This run uses the ASAP7 PDK with modified .lib files. The gates' delay, capacitance and power values were changed, so the results differ from those of the original ASAP7. The other PDK files (.lef, .gds, wire RC) are unchanged.

## src/rtl/output_serializer.sv

```systemverilog
// SAP-1 output port: captures the W-bus byte on OUT into a display register and a FIFO,
// then a UART-style framer drains the FIFO LSB first. Define OUTPUT_SERIALIZER_PARITY_EN for an even-parity bit.
module output_serializer #(
  parameter int DATA_W       = 8,
  parameter int DEPTH        = 4,
  parameter int CLKS_PER_BIT = 4
) (
  input  logic              clk,
  input  logic              rst_n,
  input  logic [DATA_W-1:0] data_in,
  input  logic              out_load,
  output logic [DATA_W-1:0] out_reg,
  output logic              fifo_full,
  output logic              overflow,
  output logic              tx_serial,
  output logic              tx_busy
);
  localparam int AW = (DEPTH > 1) ? $clog2(DEPTH) : 1;
  localparam int BW = (CLKS_PER_BIT > 1) ? $clog2(CLKS_PER_BIT) : 1;
  localparam int CW = (DATA_W > 1) ? $clog2(DATA_W) : 1;
  localparam logic [BW-1:0] BAUD_MAX = BW'(CLKS_PER_BIT - 1);
  localparam logic [CW-1:0] BIT_MAX  = CW'(DATA_W - 1);

`ifdef OUTPUT_SERIALIZER_PARITY_EN
  typedef enum logic [2:0] {IDLE, START, DATA, PARITY, STOP} state_t;
`else
  typedef enum logic [1:0] {IDLE, START, DATA, STOP} state_t;
`endif

  state_t            state, state_nx;
  logic [BW-1:0]     baud_cnt, baud_nx;
  logic [CW-1:0]     bit_cnt, bit_nx;
  logic [DATA_W-1:0] shift, shift_nx;
  logic              tx_nx;
  logic              par_q, par_nx;

  logic [DATA_W-1:0] mem [DEPTH];
  logic [AW:0]       wr_ptr, rd_ptr;
  logic              empty, pop, push, drop, baud_last;

  // Extra wrap bit distinguishes full from empty when the indices match.
  assign empty     = (wr_ptr == rd_ptr);
  assign fifo_full = (wr_ptr[AW] != rd_ptr[AW]) && (wr_ptr[AW-1:0] == rd_ptr[AW-1:0]);
  assign push      = out_load && (!fifo_full || pop);
  assign drop      = out_load && fifo_full && !pop;
  assign baud_last = (baud_cnt == BAUD_MAX);
  assign tx_busy   = (state != IDLE) || !empty;

  always_ff @(posedge clk) begin
    if (push) mem[wr_ptr[AW-1:0]] <= data_in;
  end

  always_comb begin
    state_nx = state;
    baud_nx  = baud_cnt;
    bit_nx   = bit_cnt;
    shift_nx = shift;
    par_nx   = par_q;
    pop      = 1'b0;
    case (state)
      IDLE: if (!empty) pop = 1'b1;
      START: begin
        if (baud_last) begin
          baud_nx  = '0;
          state_nx = DATA;
        end else baud_nx = baud_cnt + BW'(1);
      end
      DATA: begin
        if (baud_last) begin
          baud_nx  = '0;
          shift_nx = shift >> 1;
          if (bit_cnt == BIT_MAX) begin
            bit_nx = '0;
`ifdef OUTPUT_SERIALIZER_PARITY_EN
            state_nx = PARITY;
`else
            state_nx = STOP;
`endif
          end else bit_nx = bit_cnt + CW'(1);
        end else baud_nx = baud_cnt + BW'(1);
      end
`ifdef OUTPUT_SERIALIZER_PARITY_EN
      PARITY: begin
        if (baud_last) begin
          baud_nx  = '0;
          state_nx = STOP;
        end else baud_nx = baud_cnt + BW'(1);
      end
`endif
      STOP: begin
        if (baud_last) begin
          baud_nx  = '0;
          state_nx = IDLE;
          if (!empty) pop = 1'b1;
        end else baud_nx = baud_cnt + BW'(1);
      end
      default: state_nx = IDLE;
    endcase
    // Loading the head restarts the frame with no idle gap.
    if (pop) begin
      shift_nx = mem[rd_ptr[AW-1:0]];
      par_nx   = ^mem[rd_ptr[AW-1:0]];
      baud_nx  = '0;
      bit_nx   = '0;
      state_nx = START;
    end
  end

  // Line level is registered from the next state so it never glitches.
  always_comb begin
    tx_nx = 1'b1;
    case (state_nx)
      START:  tx_nx = 1'b0;
      DATA:   tx_nx = shift_nx[0];
`ifdef OUTPUT_SERIALIZER_PARITY_EN
      PARITY: tx_nx = par_nx;
`endif
      default: tx_nx = 1'b1;
    endcase
  end

  always_ff @(posedge clk or negedge rst_n) begin
    if (!rst_n) begin
      state     <= IDLE;
      baud_cnt  <= '0;
      bit_cnt   <= '0;
      shift     <= '0;
      par_q     <= 1'b0;
      tx_serial <= 1'b1;
      wr_ptr    <= '0;
      rd_ptr    <= '0;
      out_reg   <= '0;
      overflow  <= 1'b0;
    end else begin
      state     <= state_nx;
      baud_cnt  <= baud_nx;
      bit_cnt   <= bit_nx;
      shift     <= shift_nx;
      par_q     <= par_nx;
      tx_serial <= tx_nx;
      if (push)     wr_ptr   <= wr_ptr + (AW+1)'(1);
      if (pop)      rd_ptr   <= rd_ptr + (AW+1)'(1);
      if (out_load) out_reg  <= data_in;
      if (drop)     overflow <= 1'b1;
    end
  end
endmodule

```

## config.mk

```make
export PLATFORM = asap7
export DESIGN_NAME = output_serializer
export DESIGN_NICKNAME = d
export VERILOG_FILES = /design/src/rtl/output_serializer.sv
export SDC_FILE = /design/constraint.sdc
export NUM_CORES = 1
export LEC_CHECK = 0
export ABC_AREA = 1
export BUFFER_PORTS_ARGS = -buffer_cell BUFx2_ASAP7_75t_R
export CAP_MARGIN = 5
export CORE_MARGIN = 1
export CORE_UTILIZATION = 46
export CORNER = TC
export CTS_BUF_LIST = BUFx16f_ASAP7_75t_R
export CTS_CLUSTER_SIZE = 8
export DETAILED_ROUTE_END_ITERATION = 7
export PLACE_DENSITY = 0.65
export SYNTH_ARGS = -nofsm -noshare
export SYNTH_HDL_FRONTEND = slang
export SYNTH_SLANG_ARGS = --single-unit
export TC_NLDM_LIB_FILES = /design/modified/asap7sc7p5t_AO_RVT_TT_nldm_211120.lib /design/modified/asap7sc7p5t_INVBUF_RVT_TT_nldm_220122.lib /design/modified/asap7sc7p5t_OA_RVT_TT_nldm_211120.lib /design/modified/asap7sc7p5t_SIMPLE_RVT_TT_nldm_211120.lib /design/modified/asap7sc7p5t_SEQ_RVT_TT_nldm_220123.lib
```

## constraint.sdc

```tcl
# times in ps, capacitances in fF
create_clock -name clk -period 780 [get_ports clk]
set_input_delay 39 -clock clk [delete_from_list [all_inputs] [get_ports clk]]
set_output_delay 39 -clock clk [all_outputs]
set_load 0.5 [all_outputs]
```

## asap7_excerpts/config.mk

```make
# Excerpt of asap7/config.mk
# A value set with ?= is a default, which the design's own settings replace.
export DONT_USE_CELLS          = *x1p*_ASAP7* *xp*_ASAP7*
export DONT_USE_CELLS          += SDF* ICG*
export PLACE_DENSITY ?= 0.60
export MIN_ROUTING_LAYER       ?= M2
export MIN_CLK_ROUTING_LAYER   ?= M4
export MAX_ROUTING_LAYER       ?= M7
```

## asap7_excerpts/tech.lef

```lef
# Excerpt of asap7/lef/asap7_tech_1x_201209.lef
LAYER M1
  TYPE ROUTING ;
  DIRECTION VERTICAL ;
  PITCH 0.036 ;
  WIDTH 0.018 ;
END M1
LAYER M2
  TYPE ROUTING ;
  DIRECTION HORIZONTAL ;
  WIDTH 0.018 ;
  PITCH 0.045 0.036 ;
END M2
LAYER M3
  TYPE ROUTING ;
  DIRECTION VERTICAL ;
  PITCH 0.036 ;
  WIDTH 0.018 ;
END M3
LAYER M4
  TYPE ROUTING ;
  DIRECTION HORIZONTAL ;
  PITCH 0.048 ;
  WIDTH 0.024 ;
END M4
LAYER M5
  TYPE ROUTING ;
  DIRECTION VERTICAL ;
  PITCH 0.048 ;
  WIDTH 0.024 ;
END M5
LAYER M6
  TYPE ROUTING ;
  DIRECTION HORIZONTAL ;
  PITCH 0.064 ;
  WIDTH 0.032 ;
END M6
LAYER M7
  TYPE ROUTING ;
  DIRECTION VERTICAL ;
  PITCH 0.064 ;
  WIDTH 0.032 ;
  TYPE ROUTING ;
  DIRECTION VERTICAL ;
END M7
# Excerpt of asap7/lef/asap7sc7p5t_28_R_1x_220121a.lef
SITE asap7sc7p5t
  CLASS CORE ;
  SIZE 0.054 BY 0.270 ;
END asap7sc7p5t
```

## asap7_excerpts/setRC.tcl

```tcl
# Excerpt of asap7/setRC.tcl
# Resistance in kohm and capacitance in fF, per um of wire. Final timing uses extracted values instead.
set_layer_rc -layer M2 -resistance 4.62311E-02 -capacitance 1.84542E-01
set_layer_rc -layer M3 -resistance 3.63251E-02 -capacitance 1.53955E-01
set_layer_rc -layer M4 -resistance 2.03083E-02 -capacitance 1.89434E-01
set_layer_rc -layer M5 -resistance 1.93005E-02 -capacitance 1.71593E-01
set_layer_rc -layer M6 -resistance 1.18619E-02 -capacitance 1.76146E-01
set_layer_rc -layer M7 -resistance 1.25311E-02 -capacitance 1.47030E-01
set_wire_rc -signal -resistance 3.23151E-02 -capacitance 1.73323E-01
set_wire_rc -clock -resistance 5.13971E-02 -capacitance 1.44549E-01
```

## asap7_excerpts/modified/cells.lib

```liberty
/* modified .lib: these are not the original PDK's values */
/* An excerpt, not the whole library; the values are the modified ones that the flow read. Cells:
   for some kinds of gate, the type with the most total area after synthesis of run 1. It also
   covers part of the worst setup path after synthesis of run 1. Delay tables are given for some
   arcs of that path, cut to the rows and columns near its slews and loads. The other tables are
   samples, cut to their first index points. Units and nominal conditions, the same in each file,
   are given once. Other cells, attributes and tables are omitted. */
/* /design/modified/asap7sc7p5t_AO_RVT_TT_nldm_211120.lib (modified) */
library (asap7sc7p5t_AO_RVT_TT_nldm_211120) {
  delay_model : table_lookup;
  capacitive_load_unit (1,ff);
  leakage_power_unit : "1pW";
  time_unit : "1ps";
  voltage_unit : "1V";
  input_threshold_pct_fall : 50;
  input_threshold_pct_rise : 50;
  nom_voltage : 0.7;
  output_threshold_pct_fall : 50;
  output_threshold_pct_rise : 50;
  slew_lower_threshold_pct_fall : 10;
  slew_lower_threshold_pct_rise : 10;
  slew_upper_threshold_pct_fall : 90;
  slew_upper_threshold_pct_rise : 90;
  lu_table_template (delay_template_7x7_x1) {
    variable_1 : input_net_transition;
    variable_2 : total_output_net_capacitance;
  }
  cell (AO21x1_ASAP7_75t_R) {
    area : 0.08748;
    leakage_power () {
      value : 83.7198;
    }
    pin (Y) {
      direction : output;
      function : "(A1 * A2) + (B)";
      max_capacitance : 46.08;
      timing () {
        related_pin : "A1";
        timing_sense : positive_unate;
        timing_type : combinational;
        cell_rise (delay_template_7x7_x1) {
          index_1 ("5, 10");
          index_2 ("0.72, 1.44");
          values ( \
            "31.6376, 37.8472", \
            "33.7398, 39.9464" \
          );
        }
      }
    }
    pin (A1) {
      direction : input;
      capacitance : 0.700592;
      rise_capacitance : 0.700592;
      fall_capacitance : 0.689824;
    }
    pin (A2) {
      direction : input;
      capacitance : 0.718225;
      rise_capacitance : 0.718225;
      fall_capacitance : 0.717709;
    }
    pin (B) {
      direction : input;
      capacitance : 0.719129;
      rise_capacitance : 0.711283;
      fall_capacitance : 0.719129;
    }
  }
}
/* /design/modified/asap7sc7p5t_INVBUF_RVT_TT_nldm_220122.lib (modified) */
library (asap7sc7p5t_INVBUF_RVT_TT_nldm_211120) {
  lu_table_template (delay_template_7x7_x1) {
    variable_1 : input_net_transition;
    variable_2 : total_output_net_capacitance;
  }
  power_lut_template (power_template_7x7_x1) {
    variable_1 : input_transition_time;
    variable_2 : total_output_net_capacitance;
  }
  cell (BUFx2_ASAP7_75t_R) {
    area : 0.0729;
    leakage_power () {
      value : 55.9347;
    }
    pin (Y) {
      direction : output;
      function : "A";
      max_capacitance : 92.16;
    }
    pin (A) {
      direction : input;
      capacitance : 0.705248;
      rise_capacitance : 0.705248;
      fall_capacitance : 0.705184;
    }
  }
  cell (BUFx6f_ASAP7_75t_R) {
    area : 0.1458;
    pin (Y) {
      direction : output;
      function : "A";
      max_capacitance : 184.32;
      timing () {
        related_pin : "A";
        timing_sense : positive_unate;
        timing_type : combinational;
        cell_rise (delay_template_7x7_x1) {
          index_1 ("40, 80, 160");
          index_2 ("5.76, 11.52, 23.04, 46.08");
          values ( \
            "33.4446, 38.7182, 48.5326, 67.5683", \
            "41.948, 47.3134, 57.1405, 76.2222", \
            "53.2612, 58.8998, 68.7596, 87.7507" \
          );
        }
      }
    }
    pin (A) {
      direction : input;
      capacitance : 1.58779;
      rise_capacitance : 1.58623;
      fall_capacitance : 1.58779;
    }
  }
  cell (INVx1_ASAP7_75t_R) {
    area : 0.04374;
    leakage_power () {
      value : 31.7185;
    }
    pin (Y) {
      direction : output;
      function : "!A";
      max_capacitance : 46.08;
      internal_power () {
        related_pin : "A";
        rise_power (power_template_7x7_x1) {
          index_1 ("5, 10, 20");
          index_2 ("0.72, 1.44, 2.88");
          values ( \
            "0.14346, 0.147213, 0.149749", \
            "0.13716, 0.140701, 0.141785", \
            "0.134951, 0.137189, 0.141639" \
          );
        }
      }
    }
    pin (A) {
      direction : input;
      capacitance : 0.669522;
      rise_capacitance : 0.669522;
      fall_capacitance : 0.669219;
    }
  }
  cell (INVx6_ASAP7_75t_R) {
    area : 0.11664;
    pin (Y) {
      direction : output;
      function : "!A";
      max_capacitance : 368.64;
      timing () {
        related_pin : "A";
        timing_sense : negative_unate;
        timing_type : combinational;
        cell_fall (delay_template_7x7_x1) {
          index_1 ("40, 80, 160");
          index_2 ("5.76, 11.52, 23.04");
          values ( \
            "14.7979, 20.4696, 28.865", \
            "19.4023, 27.286, 38.8585", \
            "25.2541, 36.059, 52.2758" \
          );
        }
      }
    }
    pin (A) {
      direction : input;
      capacitance : 3.76104;
      rise_capacitance : 3.76104;
      fall_capacitance : 3.75993;
    }
  }
}
/* /design/modified/asap7sc7p5t_OA_RVT_TT_nldm_211120.lib (modified) */
library (asap7sc7p5t_OA_RVT_TT_nldm_211120) {
  lu_table_template (delay_template_7x7_x1) {
    variable_1 : input_net_transition;
    variable_2 : total_output_net_capacitance;
  }
  cell (OAI21x1_ASAP7_75t_R) {
    area : 0.11664;
    leakage_power () {
      value : 106.465;
    }
    pin (Y) {
      direction : output;
      function : "(!A1 * !A2) + (!B)";
      max_capacitance : 46.08;
      timing () {
        related_pin : "A2";
        timing_sense : negative_unate;
        timing_type : combinational;
        cell_rise (delay_template_7x7_x1) {
          index_1 ("5, 10, 20");
          index_2 ("5.76, 11.52, 23.04");
          values ( \
            "53.0145, 92.4738, 171.295", \
            "55.5205, 94.9709, 173.726", \
            "60.2689, 99.6591, 178.685" \
          );
        }
      }
    }
    pin (A1) {
      direction : input;
      capacitance : 1.27926;
      rise_capacitance : 1.27926;
      fall_capacitance : 1.26161;
    }
    pin (A2) {
      direction : input;
      capacitance : 1.09537;
      rise_capacitance : 1.09537;
      fall_capacitance : 1.09529;
    }
    pin (B) {
      direction : input;
      capacitance : 1.43829;
      rise_capacitance : 1.43583;
      fall_capacitance : 1.43829;
    }
  }
}
/* /design/modified/asap7sc7p5t_SIMPLE_RVT_TT_nldm_211120.lib (modified) */
library (asap7sc7p5t_SIMPLE_RVT_TT_nldm_211120) {
  lu_table_template (delay_template_7x7_x1) {
    variable_1 : input_net_transition;
    variable_2 : total_output_net_capacitance;
  }
  power_lut_template (power_template_7x7_x1) {
    variable_1 : input_transition_time;
    variable_2 : total_output_net_capacitance;
  }
  cell (AND2x2_ASAP7_75t_R) {
    area : 0.08748;
    leakage_power () {
      value : 64.408;
    }
    pin (Y) {
      direction : output;
      function : "(A * B)";
      max_capacitance : 92.16;
      timing () {
        related_pin : "A";
        timing_sense : positive_unate;
        timing_type : combinational;
        cell_rise (delay_template_7x7_x1) {
          index_1 ("5, 10, 20");
          index_2 ("1.44, 2.88");
          values ( \
            "29.4324, 34.8597", \
            "31.267, 36.678", \
            "34.7637, 40.1654" \
          );
        }
      }
    }
    pin (A) {
      direction : input;
      capacitance : 0.565491;
      rise_capacitance : 0.565491;
      fall_capacitance : 0.550021;
    }
    pin (B) {
      direction : input;
      capacitance : 0.615797;
      rise_capacitance : 0.615449;
      fall_capacitance : 0.615797;
    }
  }
  cell (NAND2x1_ASAP7_75t_R) {
    area : 0.08748;
    leakage_power () {
      value : 45.6178;
    }
    pin (Y) {
      direction : output;
      function : "(!A) + (!B)";
      max_capacitance : 46.08;
      timing () {
        related_pin : "A";
        timing_sense : negative_unate;
        timing_type : combinational;
        cell_rise (delay_template_7x7_x1) {
          index_1 ("5, 10");
          index_2 ("0.72, 1.44, 2.88");
          values ( \
            "15.2543, 19.6117, 28.1105", \
            "17.776, 22.2764, 30.7468" \
          );
        }
      }
    }
    pin (A) {
      direction : input;
      capacitance : 1.35655;
      rise_capacitance : 1.35655;
      fall_capacitance : 1.30694;
    }
    pin (B) {
      direction : input;
      capacitance : 1.35675;
      rise_capacitance : 1.35471;
      fall_capacitance : 1.35675;
    }
  }
  cell (NOR2x1_ASAP7_75t_R) {
    area : 0.08748;
    leakage_power () {
      value : 33.6457;
    }
    pin (Y) {
      direction : output;
      function : "(!A * !B)";
      max_capacitance : 46.08;
      internal_power () {
        related_pin : "B";
        rise_power (power_template_7x7_x1) {
          index_1 ("5, 10");
          index_2 ("0.72, 1.44, 2.88");
          values ( \
            "0.239485, 0.244179, 0.247551", \
            "0.231893, 0.239114, 0.241118" \
          );
        }
      }
    }
    pin (A) {
      direction : input;
      capacitance : 1.02139;
      rise_capacitance : 0.983018;
      fall_capacitance : 1.02139;
    }
    pin (B) {
      direction : input;
      capacitance : 1.03752;
      rise_capacitance : 1.03752;
      fall_capacitance : 1.035;
    }
  }
  cell (NOR3x1_ASAP7_75t_R) {
    area : 0.16038;
    pin (Y) {
      direction : output;
      function : "(!A * !B * !C)";
      max_capacitance : 46.08;
      timing () {
        related_pin : "A";
        timing_sense : negative_unate;
        timing_type : combinational;
        cell_fall (delay_template_7x7_x1) {
          index_1 ("20, 40");
          index_2 ("1.44, 2.88, 5.76");
          values ( \
            "19.3372, 25.3252, 36.6947", \
            "25.2511, 33.0152, 45.0742" \
          );
        }
      }
    }
    pin (A) {
      direction : input;
      capacitance : 1.34216;
      rise_capacitance : 1.34216;
      fall_capacitance : 1.33902;
    }
    pin (B) {
      direction : input;
      capacitance : 1.30377;
      rise_capacitance : 1.25151;
      fall_capacitance : 1.30377;
    }
    pin (C) {
      direction : input;
      capacitance : 1.2599;
      rise_capacitance : 1.20212;
      fall_capacitance : 1.2599;
    }
  }
  cell (OR2x2_ASAP7_75t_R) {
    area : 0.08748;
    leakage_power () {
      value : 78.0967;
    }
    pin (Y) {
      direction : output;
      function : "(A) + (B)";
      max_capacitance : 92.16;
      timing () {
        related_pin : "A";
        timing_sense : positive_unate;
        timing_type : combinational;
        cell_rise (delay_template_7x7_x1) {
          index_1 ("5, 10");
          index_2 ("1.44, 2.88");
          values ( \
            "21.8674, 25.8548", \
            "23.9525, 27.9587" \
          );
        }
      }
    }
    pin (A) {
      direction : input;
      capacitance : 0.50165;
      rise_capacitance : 0.490503;
      fall_capacitance : 0.50165;
    }
    pin (B) {
      direction : input;
      capacitance : 0.515556;
      rise_capacitance : 0.515556;
      fall_capacitance : 0.514363;
    }
  }
  cell (TIEHIx1_ASAP7_75t_R) {
    area : 0.04374;
    leakage_power () {
      value : 0.508563;
    }
    pin (H) {
      direction : output;
      function : "1";
    }
  }
  cell (XOR2x2_ASAP7_75t_R) {
    area : 0.16038;
    leakage_power () {
      value : 141.184;
    }
    pin (Y) {
      direction : output;
      function : "(A * !B) + (!A * B)";
      max_capacitance : 92.16;
      timing () {
        related_pin : "A";
        timing_sense : positive_unate;
        timing_type : combinational;
        when : "!B";
        cell_rise (delay_template_7x7_x1) {
          index_1 ("5, 10");
          index_2 ("1.44, 2.88");
          values ( \
            "40.5393, 47.4146", \
            "42.6622, 49.5328" \
          );
        }
      }
    }
    pin (A) {
      direction : input;
      capacitance : 1.11421;
      rise_capacitance : 1.01537;
      fall_capacitance : 1.11421;
    }
    pin (B) {
      direction : input;
      capacitance : 1.17616;
      rise_capacitance : 1.17616;
      fall_capacitance : 1.16685;
    }
  }
}
/* /design/modified/asap7sc7p5t_SEQ_RVT_TT_nldm_220123.lib (modified) */
library (asap7sc7p5t_SEQ_RVT_TT_nldm_220123) {
  lu_table_template (delay_template_7x7) {
    variable_1 : input_net_transition;
    variable_2 : total_output_net_capacitance;
  }
  power_lut_template (passive_power_template_7x1) {
    variable_1 : input_transition_time;
  }
  cell (DFFASRHQNx1_ASAP7_75t_R) {
    area : 0.37908;
    leakage_power () {
      value : 196.217;
    }
    pin (QN) {
      direction : output;
      function : "IQN";
      max_capacitance : 46.08;
      timing () {
        related_pin : "CLK";
        timing_sense : non_unate;
        timing_type : rising_edge;
        cell_rise (delay_template_7x7) {
          index_1 ("5, 10, 20");
          index_2 ("5.76, 11.52");
          values ( \
            "102.841, 134.403", \
            "105.09, 136.652", \
            "109.456, 141.045" \
          );
        }
      }
    }
    pin (CLK) {
      direction : input;
      capacitance : 0.453641;
      rise_capacitance : 0.453641;
      fall_capacitance : 0.451874;
      internal_power () {
        when : "(!D * !RESETN * !SETN * !QN)";
        rise_power (passive_power_template_7x1) {
          index_1 ("5, 10");
          values ( \
            "0.248323, 0.24562" \
          );
        }
      }
    }
    pin (D) {
      direction : input;
      capacitance : 0.550445;
      rise_capacitance : 0.550445;
      fall_capacitance : 0.54758;
    }
    pin (RESETN) {
      direction : input;
      capacitance : 0.724994;
      rise_capacitance : 0.724994;
      fall_capacitance : 0.722578;
    }
    pin (SETN) {
      direction : input;
      capacitance : 1.05786;
      rise_capacitance : 1.0557;
      fall_capacitance : 1.05786;
    }
    ff (IQN,IQNN) {
      clear : "!SETN";
      clocked_on : "CLK";
      next_state : "!D";
      preset : "!RESETN";
    }
  }
}
```

# results with the modified .lib
Use of the excerpt's cells after synthesis of run 1
Cells by type: NOR2x1 (count 164, area of all instances 14.347 µm²); DFFASRHQNx1 (count 31, area of all instances 11.751 µm²); NOR3x1 (count 51, area of all instances 8.179 µm²); INVx1 (count 83, area of all instances 3.630 µm²); AO21x1 (count 10, area of all instances 0.875 µm²); AND2x2 (count 6, area of all instances 0.525 µm²); XOR2x2 (count 3, area of all instances 0.481 µm²); OAI21x1 (count 4, area of all instances 0.467 µm²); BUFx2 (count 6, area of all instances 0.437 µm²); BUFx6f (count 3, area of all instances 0.437 µm²); OR2x2 (count 5, area of all instances 0.437 µm²); NAND2x1 (count 4, area of all instances 0.350 µm²); INVx6 (count 1, area of all instances 0.117 µm²); TIEHIx1 (count 1, area of all instances 0.044 µm²); other types (13) (count 66, area of all instances 13.574 µm²); all cells (count 438, area of all instances 55.652 µm²).

Worst setup path after synthesis of run 1, arc by arc
No wires, ideal clock.

Path kind: register to register. Launch clock arrival: 0.0 ps.

Arcs: DFFASRHQNx1 (timing arc CLK to QN, edges rise to rise, input transition 0.0 ps, output load 7.69 fF, cell delay 111.2 ps); INVx6 (timing arc A to Y, edges rise to fall, input transition 102.8 ps, output load 12.18 fF, cell delay 30.5 ps); NOR2x2 (timing arc A to Y, edges fall to rise, input transition 35.8 ps, output load 2.09 fF, cell delay 21.0 ps); NOR2x2 (timing arc B to Y, edges rise to fall, input transition 22.0 ps, output load 3.96 fF, cell delay 20.8 ps); NOR3x2 (timing arc B to Y, edges fall to rise, input transition 32.0 ps, output load 3.02 fF, cell delay 25.5 ps); INVx4 (timing arc A to Y, edges rise to fall, input transition 31.0 ps, output load 3.18 fF, cell delay 12.0 ps); OAI21x1 (timing arc A2 to Y, edges fall to rise, input transition 12.8 ps, output load 9.52 fF, cell delay 82.6 ps); BUFx6f (timing arc A to Y, edges rise to rise, input transition 157.7 ps, output load 13.42 fF, cell delay 60.2 ps); NOR3x1 (timing arc A to Y, edges rise to fall, input transition 33.5 ps, output load 2.08 fF, cell delay 26.5 ps); NOR2x2 (timing arc B to Y, edges fall to rise, input transition 63.9 ps, output load 0.55 fF, cell delay 17.8 ps).

Arrival time: 408.2 ps. Data required time: 752.8 ps. Path slack: 344.6 ps.

# results with the modified .lib
==> results of run 1 <==
==> per-layer routing <==
| layer | wire, um | share of wire |
|---|---|---|
| M7 | 0 | 0 |
| M6 | 0 | 0 |
| M5 | 17 | 0.020 |
| M4 | 43 | 0.051 |
| M3 | 408 | 0.48 |
| M2 | 382 | 0.45 |
==> worst reg2reg max path: cells and delay by family, from the launching register on <==
family	cells	stage delay (ps)
simple gates	5	185
buf+inv	4	193
flops	1	146
compound gates	1	25
==> cell families after synthesis <==
family	Yosys count	share of synthesized area
DFF	63	0.3788
buffers and inverters	100	0.09170
other	1	0.0007860
xor gates and xnor gates	3	0.008646
and+or+nand+nor	248	0.4739
AOI/OAI and AO/OA	23	0.04611
==> cell type report <==
class	instances	share of cell area
Clock inverter	6	0.007070
Clock buffer	10	0.05017
Inverter	90	0.06477
Tap cell	80	0.03649
Multi-Input combinational cell	274	0.4602
Tie cell	31	0.02121
Sequential cell	63	0.3298
Timing Repair Buffer	26	0.03033
==> worst max path at each step <==
stage | slack (ps) | endpoint
finish | 213 | mem[0][6]$_DFFE_PP_
detailed placement | 217 | mem[0][6]$_DFFE_PP_
CTS | 218 | mem[0][1]$_DFFE_PP_
global placement | 225 | mem[0][6]$_DFFE_PP_
floorplan | 345 | mem[0][0]$_DFFE_PP_
global route | 188 | mem[0][3]$_DFFE_PP_
==> metrics by stage <==
step	hold WS, ps	power [mW]	instance area [um^2]	setup slack [ps]
floorplan	4.332	0.5007	56.96	344.6
global placement	69.46	0.5295	60.20	225.1
detailed placement	67.47	0.5324	60.20	216.9
CTS	18.18	0.6682	63.93	218.2
global route	18.83	0.6916	63.93	187.9
finish	15.58	0.6619	63.93	212.9
==> where the power goes <==
group,switching (mW),internal [mW],leakage (nW)
Clock,0.0514,0.0830,2.40
Sequential,0.0380,0.154,8.62
Combinational,0.202,0.133,10.7
Total,0.292,0.370,21.8
==> cell usage in the layout, fill, tap and decap left out, types with 3 or more instances in the layout <==
cell type and n:
NOR2x2 13, INVx2 5, INVx1 83, NAND2x1 4, NOR3x1 51, DFFASRHQNx1 31
AOI211x1 3, INVx4 3, TIEHIx1 31, DFFHQNx1 32, AOI21x1 3, BUFx16f 10
OR2x2 5, AO21x1 10, BUFx3 3, NOR2x1 164, INVx3 4, XOR2x2 3
OAI21x1 4, BUFx2 23, AND2x2 6
==> timing repair <==
action                    4_1_cts  5_1_grt
hold endpoints to repair        7        0
hold buffers                    1        0
resized for setup               0        0
==> flow_summary.toml, run 1 <==
[logic_synthesis]
yosys.area.top_type_share = 0.2578
yosys_warnings = 1
seq_area_frac_synth = 0.3788
netlist_top_cells_area = "NOR2x1 (26%), DFFASRHQNx1 (21%), DFFHQNx1 (17%)"
syn-mean-instance-area_um2 = 0.1271
syn_area_um2 = 55.65
synth_top_cells_by_count = "NOR2x1 (164), INVx1 (83), NOR3x1 (51)"
synthFlopType = "DFFHQNx1"
netlist.top_cell.by_area = "NOR2x1"
async_flop_share = 0.4921
synth_cell_types = 27
synthMostInstantiatedCell = "NOR2x1"
synthesis.instances = 438
number_of_storage_elements_in_the_synthesis_netlist = 63

[sta]
slew_headroom = 0.3128
final_max_slew_viol_count = 0
rsz0062_at_grt = "no"
timing.final.crit_period_ps = 567.1
finalSetupTns_ps = 0
worst_clock_skew_ps = 4.352
worst-slew-pin-transition_ps = 219.9
report.final.setup_viol = 0
fmax_mhz = 1763
finalHoldViolCount = 0
period_share = 0.7271

[pwr]
power.static_leakage_nw = 21.75
power_density_mw_per_mm2 = 10350
power.ir.vdd_worst_mv = 5.463

[die]
die-height_um = 13.00
core_region_area_um2 = 118.4
rows = 40
die_outline_width_um = 13.00
ioPinCount = 23
initial_core_utilization = 0.4701
design.die.area_um2 = 169.0

[worst_setup_path]
worst-endpoint-required_ps = 824
endpoint_kind = "register"
crit_path_cell_trace = "INVx1, BUFx3, NOR2x1, NOR2x2, NOR3x2, INVx4, OAI21x1, BUFx3, NOR3x1, NOR2x2"
r2r-end = "mem[0][6]$_DFFE_PP_"
critical_path.max_stage_delay_ps = 146
cp_top_family = "buffers and inverters"
cp_num_cells = 10
slowest_stage = "DFFASRHQNx1"
startpoint = "rd_ptr[0]$_DFFE_PN0P_"
critical_path_class = "reg -> reg"
crit_path_start_kind = "register"
crit_arrival_ps = 611
reg2reg_setup_slack_ps = 213
crit_buf_inv = 4
worstReg2RegStart = "rd_ptr[0]$_DFFE_PN0P_"
peak_fanout_along_the_critical_path = 34
worst-r2r-cell-count = 10

[job]
maxCapViolations = 0

[grt]
most_crowded_layer_after_global_routing = "M2"
groute.layer.m3.usage = 0.1317
grt_use_m2 = 0.1589
global_route.overflow_total = 0
first_global_vias = 3154
wire_length_of_the_first_global_routing_pass_um = 1461
grt_max_degree = 35
global_route.usage.total = 0.06791
groute.layer.m4.usage = 0.02249

[route]
final_antenna_net_count = 0
route.detailed.vias_per_inst = 5.503
drc_errors = 0
vias = 3192
wl_per_cell_um = 1.467
dr.first_iter.drc_count = 50
post_detailed_routing_wire_length_um = 851
dr.pass1.iters = 3

[final_layout]
area_growth_syn_to_layout_pct = 14.88
n_antenna_cell = 0
finish.cell_count_without_fillers = 580
nFillCells = 640
drive_gt1_frac = 0.1580
multi_input_area_um2 = 29.42
final_net_count = 506
largest_reg_flops = 32
fin_util = 0.5400
final-seq-area_um2 = 21.08

[clock_tree]
numClockSinks = 63
clk_pin_slew_ps = 13
clock_tree_from_tritoncts = "built"
cts_setup_buffers = 0
cts-root-buf = "BUFx16f"
cts-htree-levels = 3
worst_skew_pair.late_latency_ps = 63
cts-root-to-sink-buffers = 2
number_of_clock_buffers_inserted_by_tritoncts = 9

[placed_design]
port-buffer-count = 22
finalWeightedCongestion = 0.5200
post-dp-hpwl_um = 635
placedCellCount = 563

[status]
run_status = "finished, final reports clean"

[min_path]
hold_path_class = "in -> async"
Note: power is estimated with default switching activity, not from simulation.
==> run 2, diff against run 1 <==
==> constraint.sdc (replaced) <==
# times in ps, capacitances in fF
create_clock -name clk -period 590 [get_ports clk]
set_input_delay 29.5 -clock clk [delete_from_list [all_inputs] [get_ports clk]]
set_output_delay 29.5 -clock clk [all_outputs]
set_load 0.5 [all_outputs]
# results with the modified .lib
==> run 2 against run 1 <==
  * Clock-buffer cell count shrank 1
  * Clock skew grew 0.80 ps
  * Cell area is essentially flat
  * Combinational power grew 35%
  * Sequential power grew 31%
  * Power grew 31%
  * Via count grew 2.3%
  * Routed wire length grew 3.6%
  * Critical path depth grew 2
  * Largest power group unchanged
==> flow_summary.toml, run 2 (synthesis gave the netlist of run 1 again) <==
[final_layout]
final-seq-area_um2 = 21.08
area_growth_syn_to_layout_pct = 14.83
final_net_count = 510
mostFrequentLayoutCells = "NOR2x1 (164), INVx1 (85), NOR3x1 (51)"
drive_gt1_frac = 0.1607
layout.cells.most_common = "NOR2x1"
nFillCells = 666
postLayoutCellArea_um2 = 63.90
largest_reg_flops = 32
fin_util = 0.5398
n_antenna_cell = 0
multi_input_area_um2 = 29.42

[placed_design]
finalWeightedCongestion = 0.5135
post-dp-hpwl_um = 663.2
dpl-instance-area_um2 = 60.55
port-buffer-count = 22

[clock_tree]
clock_tree_from_tritoncts = "built"
postCtsHoldBufs = 1
cts_setup_buffers = 0
clk_pin_slew_ps = 12
number_of_clock_buffers_inserted_by_tritoncts = 9
worst_skew_pair.late_latency_ps = 63
numClockSinks = 63
cts-root-to-sink-buffers = 2
cts-root-buf = "BUFx16f"
cts_repair_resize_count = 0
cts-htree-levels = 3

[grt]
wire_length_of_the_first_global_routing_pass_um = 1484
first_global_vias = 3181
global_route.overflow_total = 0
grt_max_degree = 32
global_route.usage.total = 0.06940

[sta]
worst_hold_slack_ps = 8.754
worst-slew-pin-transition_ps = 178.8
timing.final.crit_period_ps = 495.6
final_max_slew_viol_count = 0
finalSetupTns_ps = 0
report.final.setup_viol = 0
fmax_mhz = 2018
finalHoldViolCount = 0
slew_headroom = 0.4412
worst_clock_skew_ps = 5.152
rsz0062_at_grt = "no"
period_share = 0.8399

[die]
die-height_um = 13.00
die_outline_width_um = 13.00
initial_core_utilization = 0.4701
core_region_area_um2 = 118.4
rows = 40
ioPinCount = 23
design.die.area_um2 = 169.0

[route]
route.detailed.vias_per_inst = 5.591
dr.pass1.iters = 3
vias = 3265
wl_per_cell_um = 1.510
drc_errors = 0
post_detailed_routing_wire_length_um = 882
final_antenna_net_count = 0
dr.first_iter.drc_count = 44

[pwr]
total_power_mw = 0.8645
power.ir.vdd_worst_mv = 6.140
power.static_leakage_nw = 21.66
power_density_mw_per_mm2 = 13530

[worst_setup_path]
worst-endpoint-required_ps = 630
slowest_stage = "DFFASRHQNx1"
critical_path_class = "reg -> reg"
crit_path_start_kind = "register"
crit_arrival_ps = 535
peak_fanout_along_the_critical_path = 11
critical_path.max_stage_delay_ps = 99
endpoint_kind = "register"
critical_path.most_common_cell = "INVx1"
crit_path_cell_trace = "INVx1, NOR2x1, NOR2x1, INVx1, NOR2x2, INVx1, NOR2x1, INVx1, NOR2x1, INVx1, OAI21x1, INVx1"

[min_path]
hold_path_class = "in -> async"

[job]
maxCapViolations = 0

[status]
run_status = "finished, final reports clean"
## run 2: layer usage
metal / global-route usage / up-vias / wire, um
M7: 0 / - / 0
M3: 0.1313 / 97 / 416
M6: 0 / 0 / 0
M5: 0.02521 / 0 / 21
M2: 0.1670 / 1756 / 394
M4: 0.01771 / 23 / 49
M1: - / 1389 / -
## run 2: cell type report
cell class | count | area share
clock inverter | 7 | 0.006160
timing repair buffer | 30 | 0.03582
sequential | 63 | 0.3299
multi-input combinational | 274 | 0.4604
clock buffer | 9 | 0.04517
tap | 80 | 0.03650
inverter | 90 | 0.06480
tie | 31 | 0.02122
## run 2: worst paths after layout
check                                    startpoint  depth (start not counted)                    end  slack [ps]
worst min-delay path                          rst_n                          2   shift[5]$_DFFE_PN0P_           9
worst max register to register   state[0]$_DFF_PN0_                         12  rd_ptr[1]$_DFFE_PN0P_          94
min in group clk                         data_in[6]                          3    mem[2][6]$_DFFE_PP_          12
max in group asynchronous                     rst_n                          2    tx_serial$_DFF_PN1_         479
worst min register to register  mem[1][3]$_DFFE_PP_                          3    mem[1][3]$_DFFE_PP_          89
worst max-delay path             state[0]$_DFF_PN0_                         12  rd_ptr[1]$_DFFE_PN0P_          94
## run 2: power by group
group          switching, mW  internal [mW]
Combinational          0.275          0.178
Sequential            0.0476          0.204
Clock                 0.0621         0.0980
Total                  0.384          0.480
## run 2: critical path, delay by kind of cell, from the launching register on
kind,cells,cell delay [ps]
buffers and inverters,6,182
and+or+nand+nor,5,165
DFF,1,99
AOI/OAI and AO/OA,1,24
## run 2: through the flow
| stage | std cells | setup WS (ps) |
|---|---|---|
| 2_1_floorplan | 468 | 154.6 |
| 3_3_place_gp | 567 | 103.6 |
| 3_5_place_dp | 567 | 91.75 |
| 4_1_cts | 584 | 91.48 |
| 5_1_grt | 584 | 71.65 |
| 6_report | 584 | 94.44 |
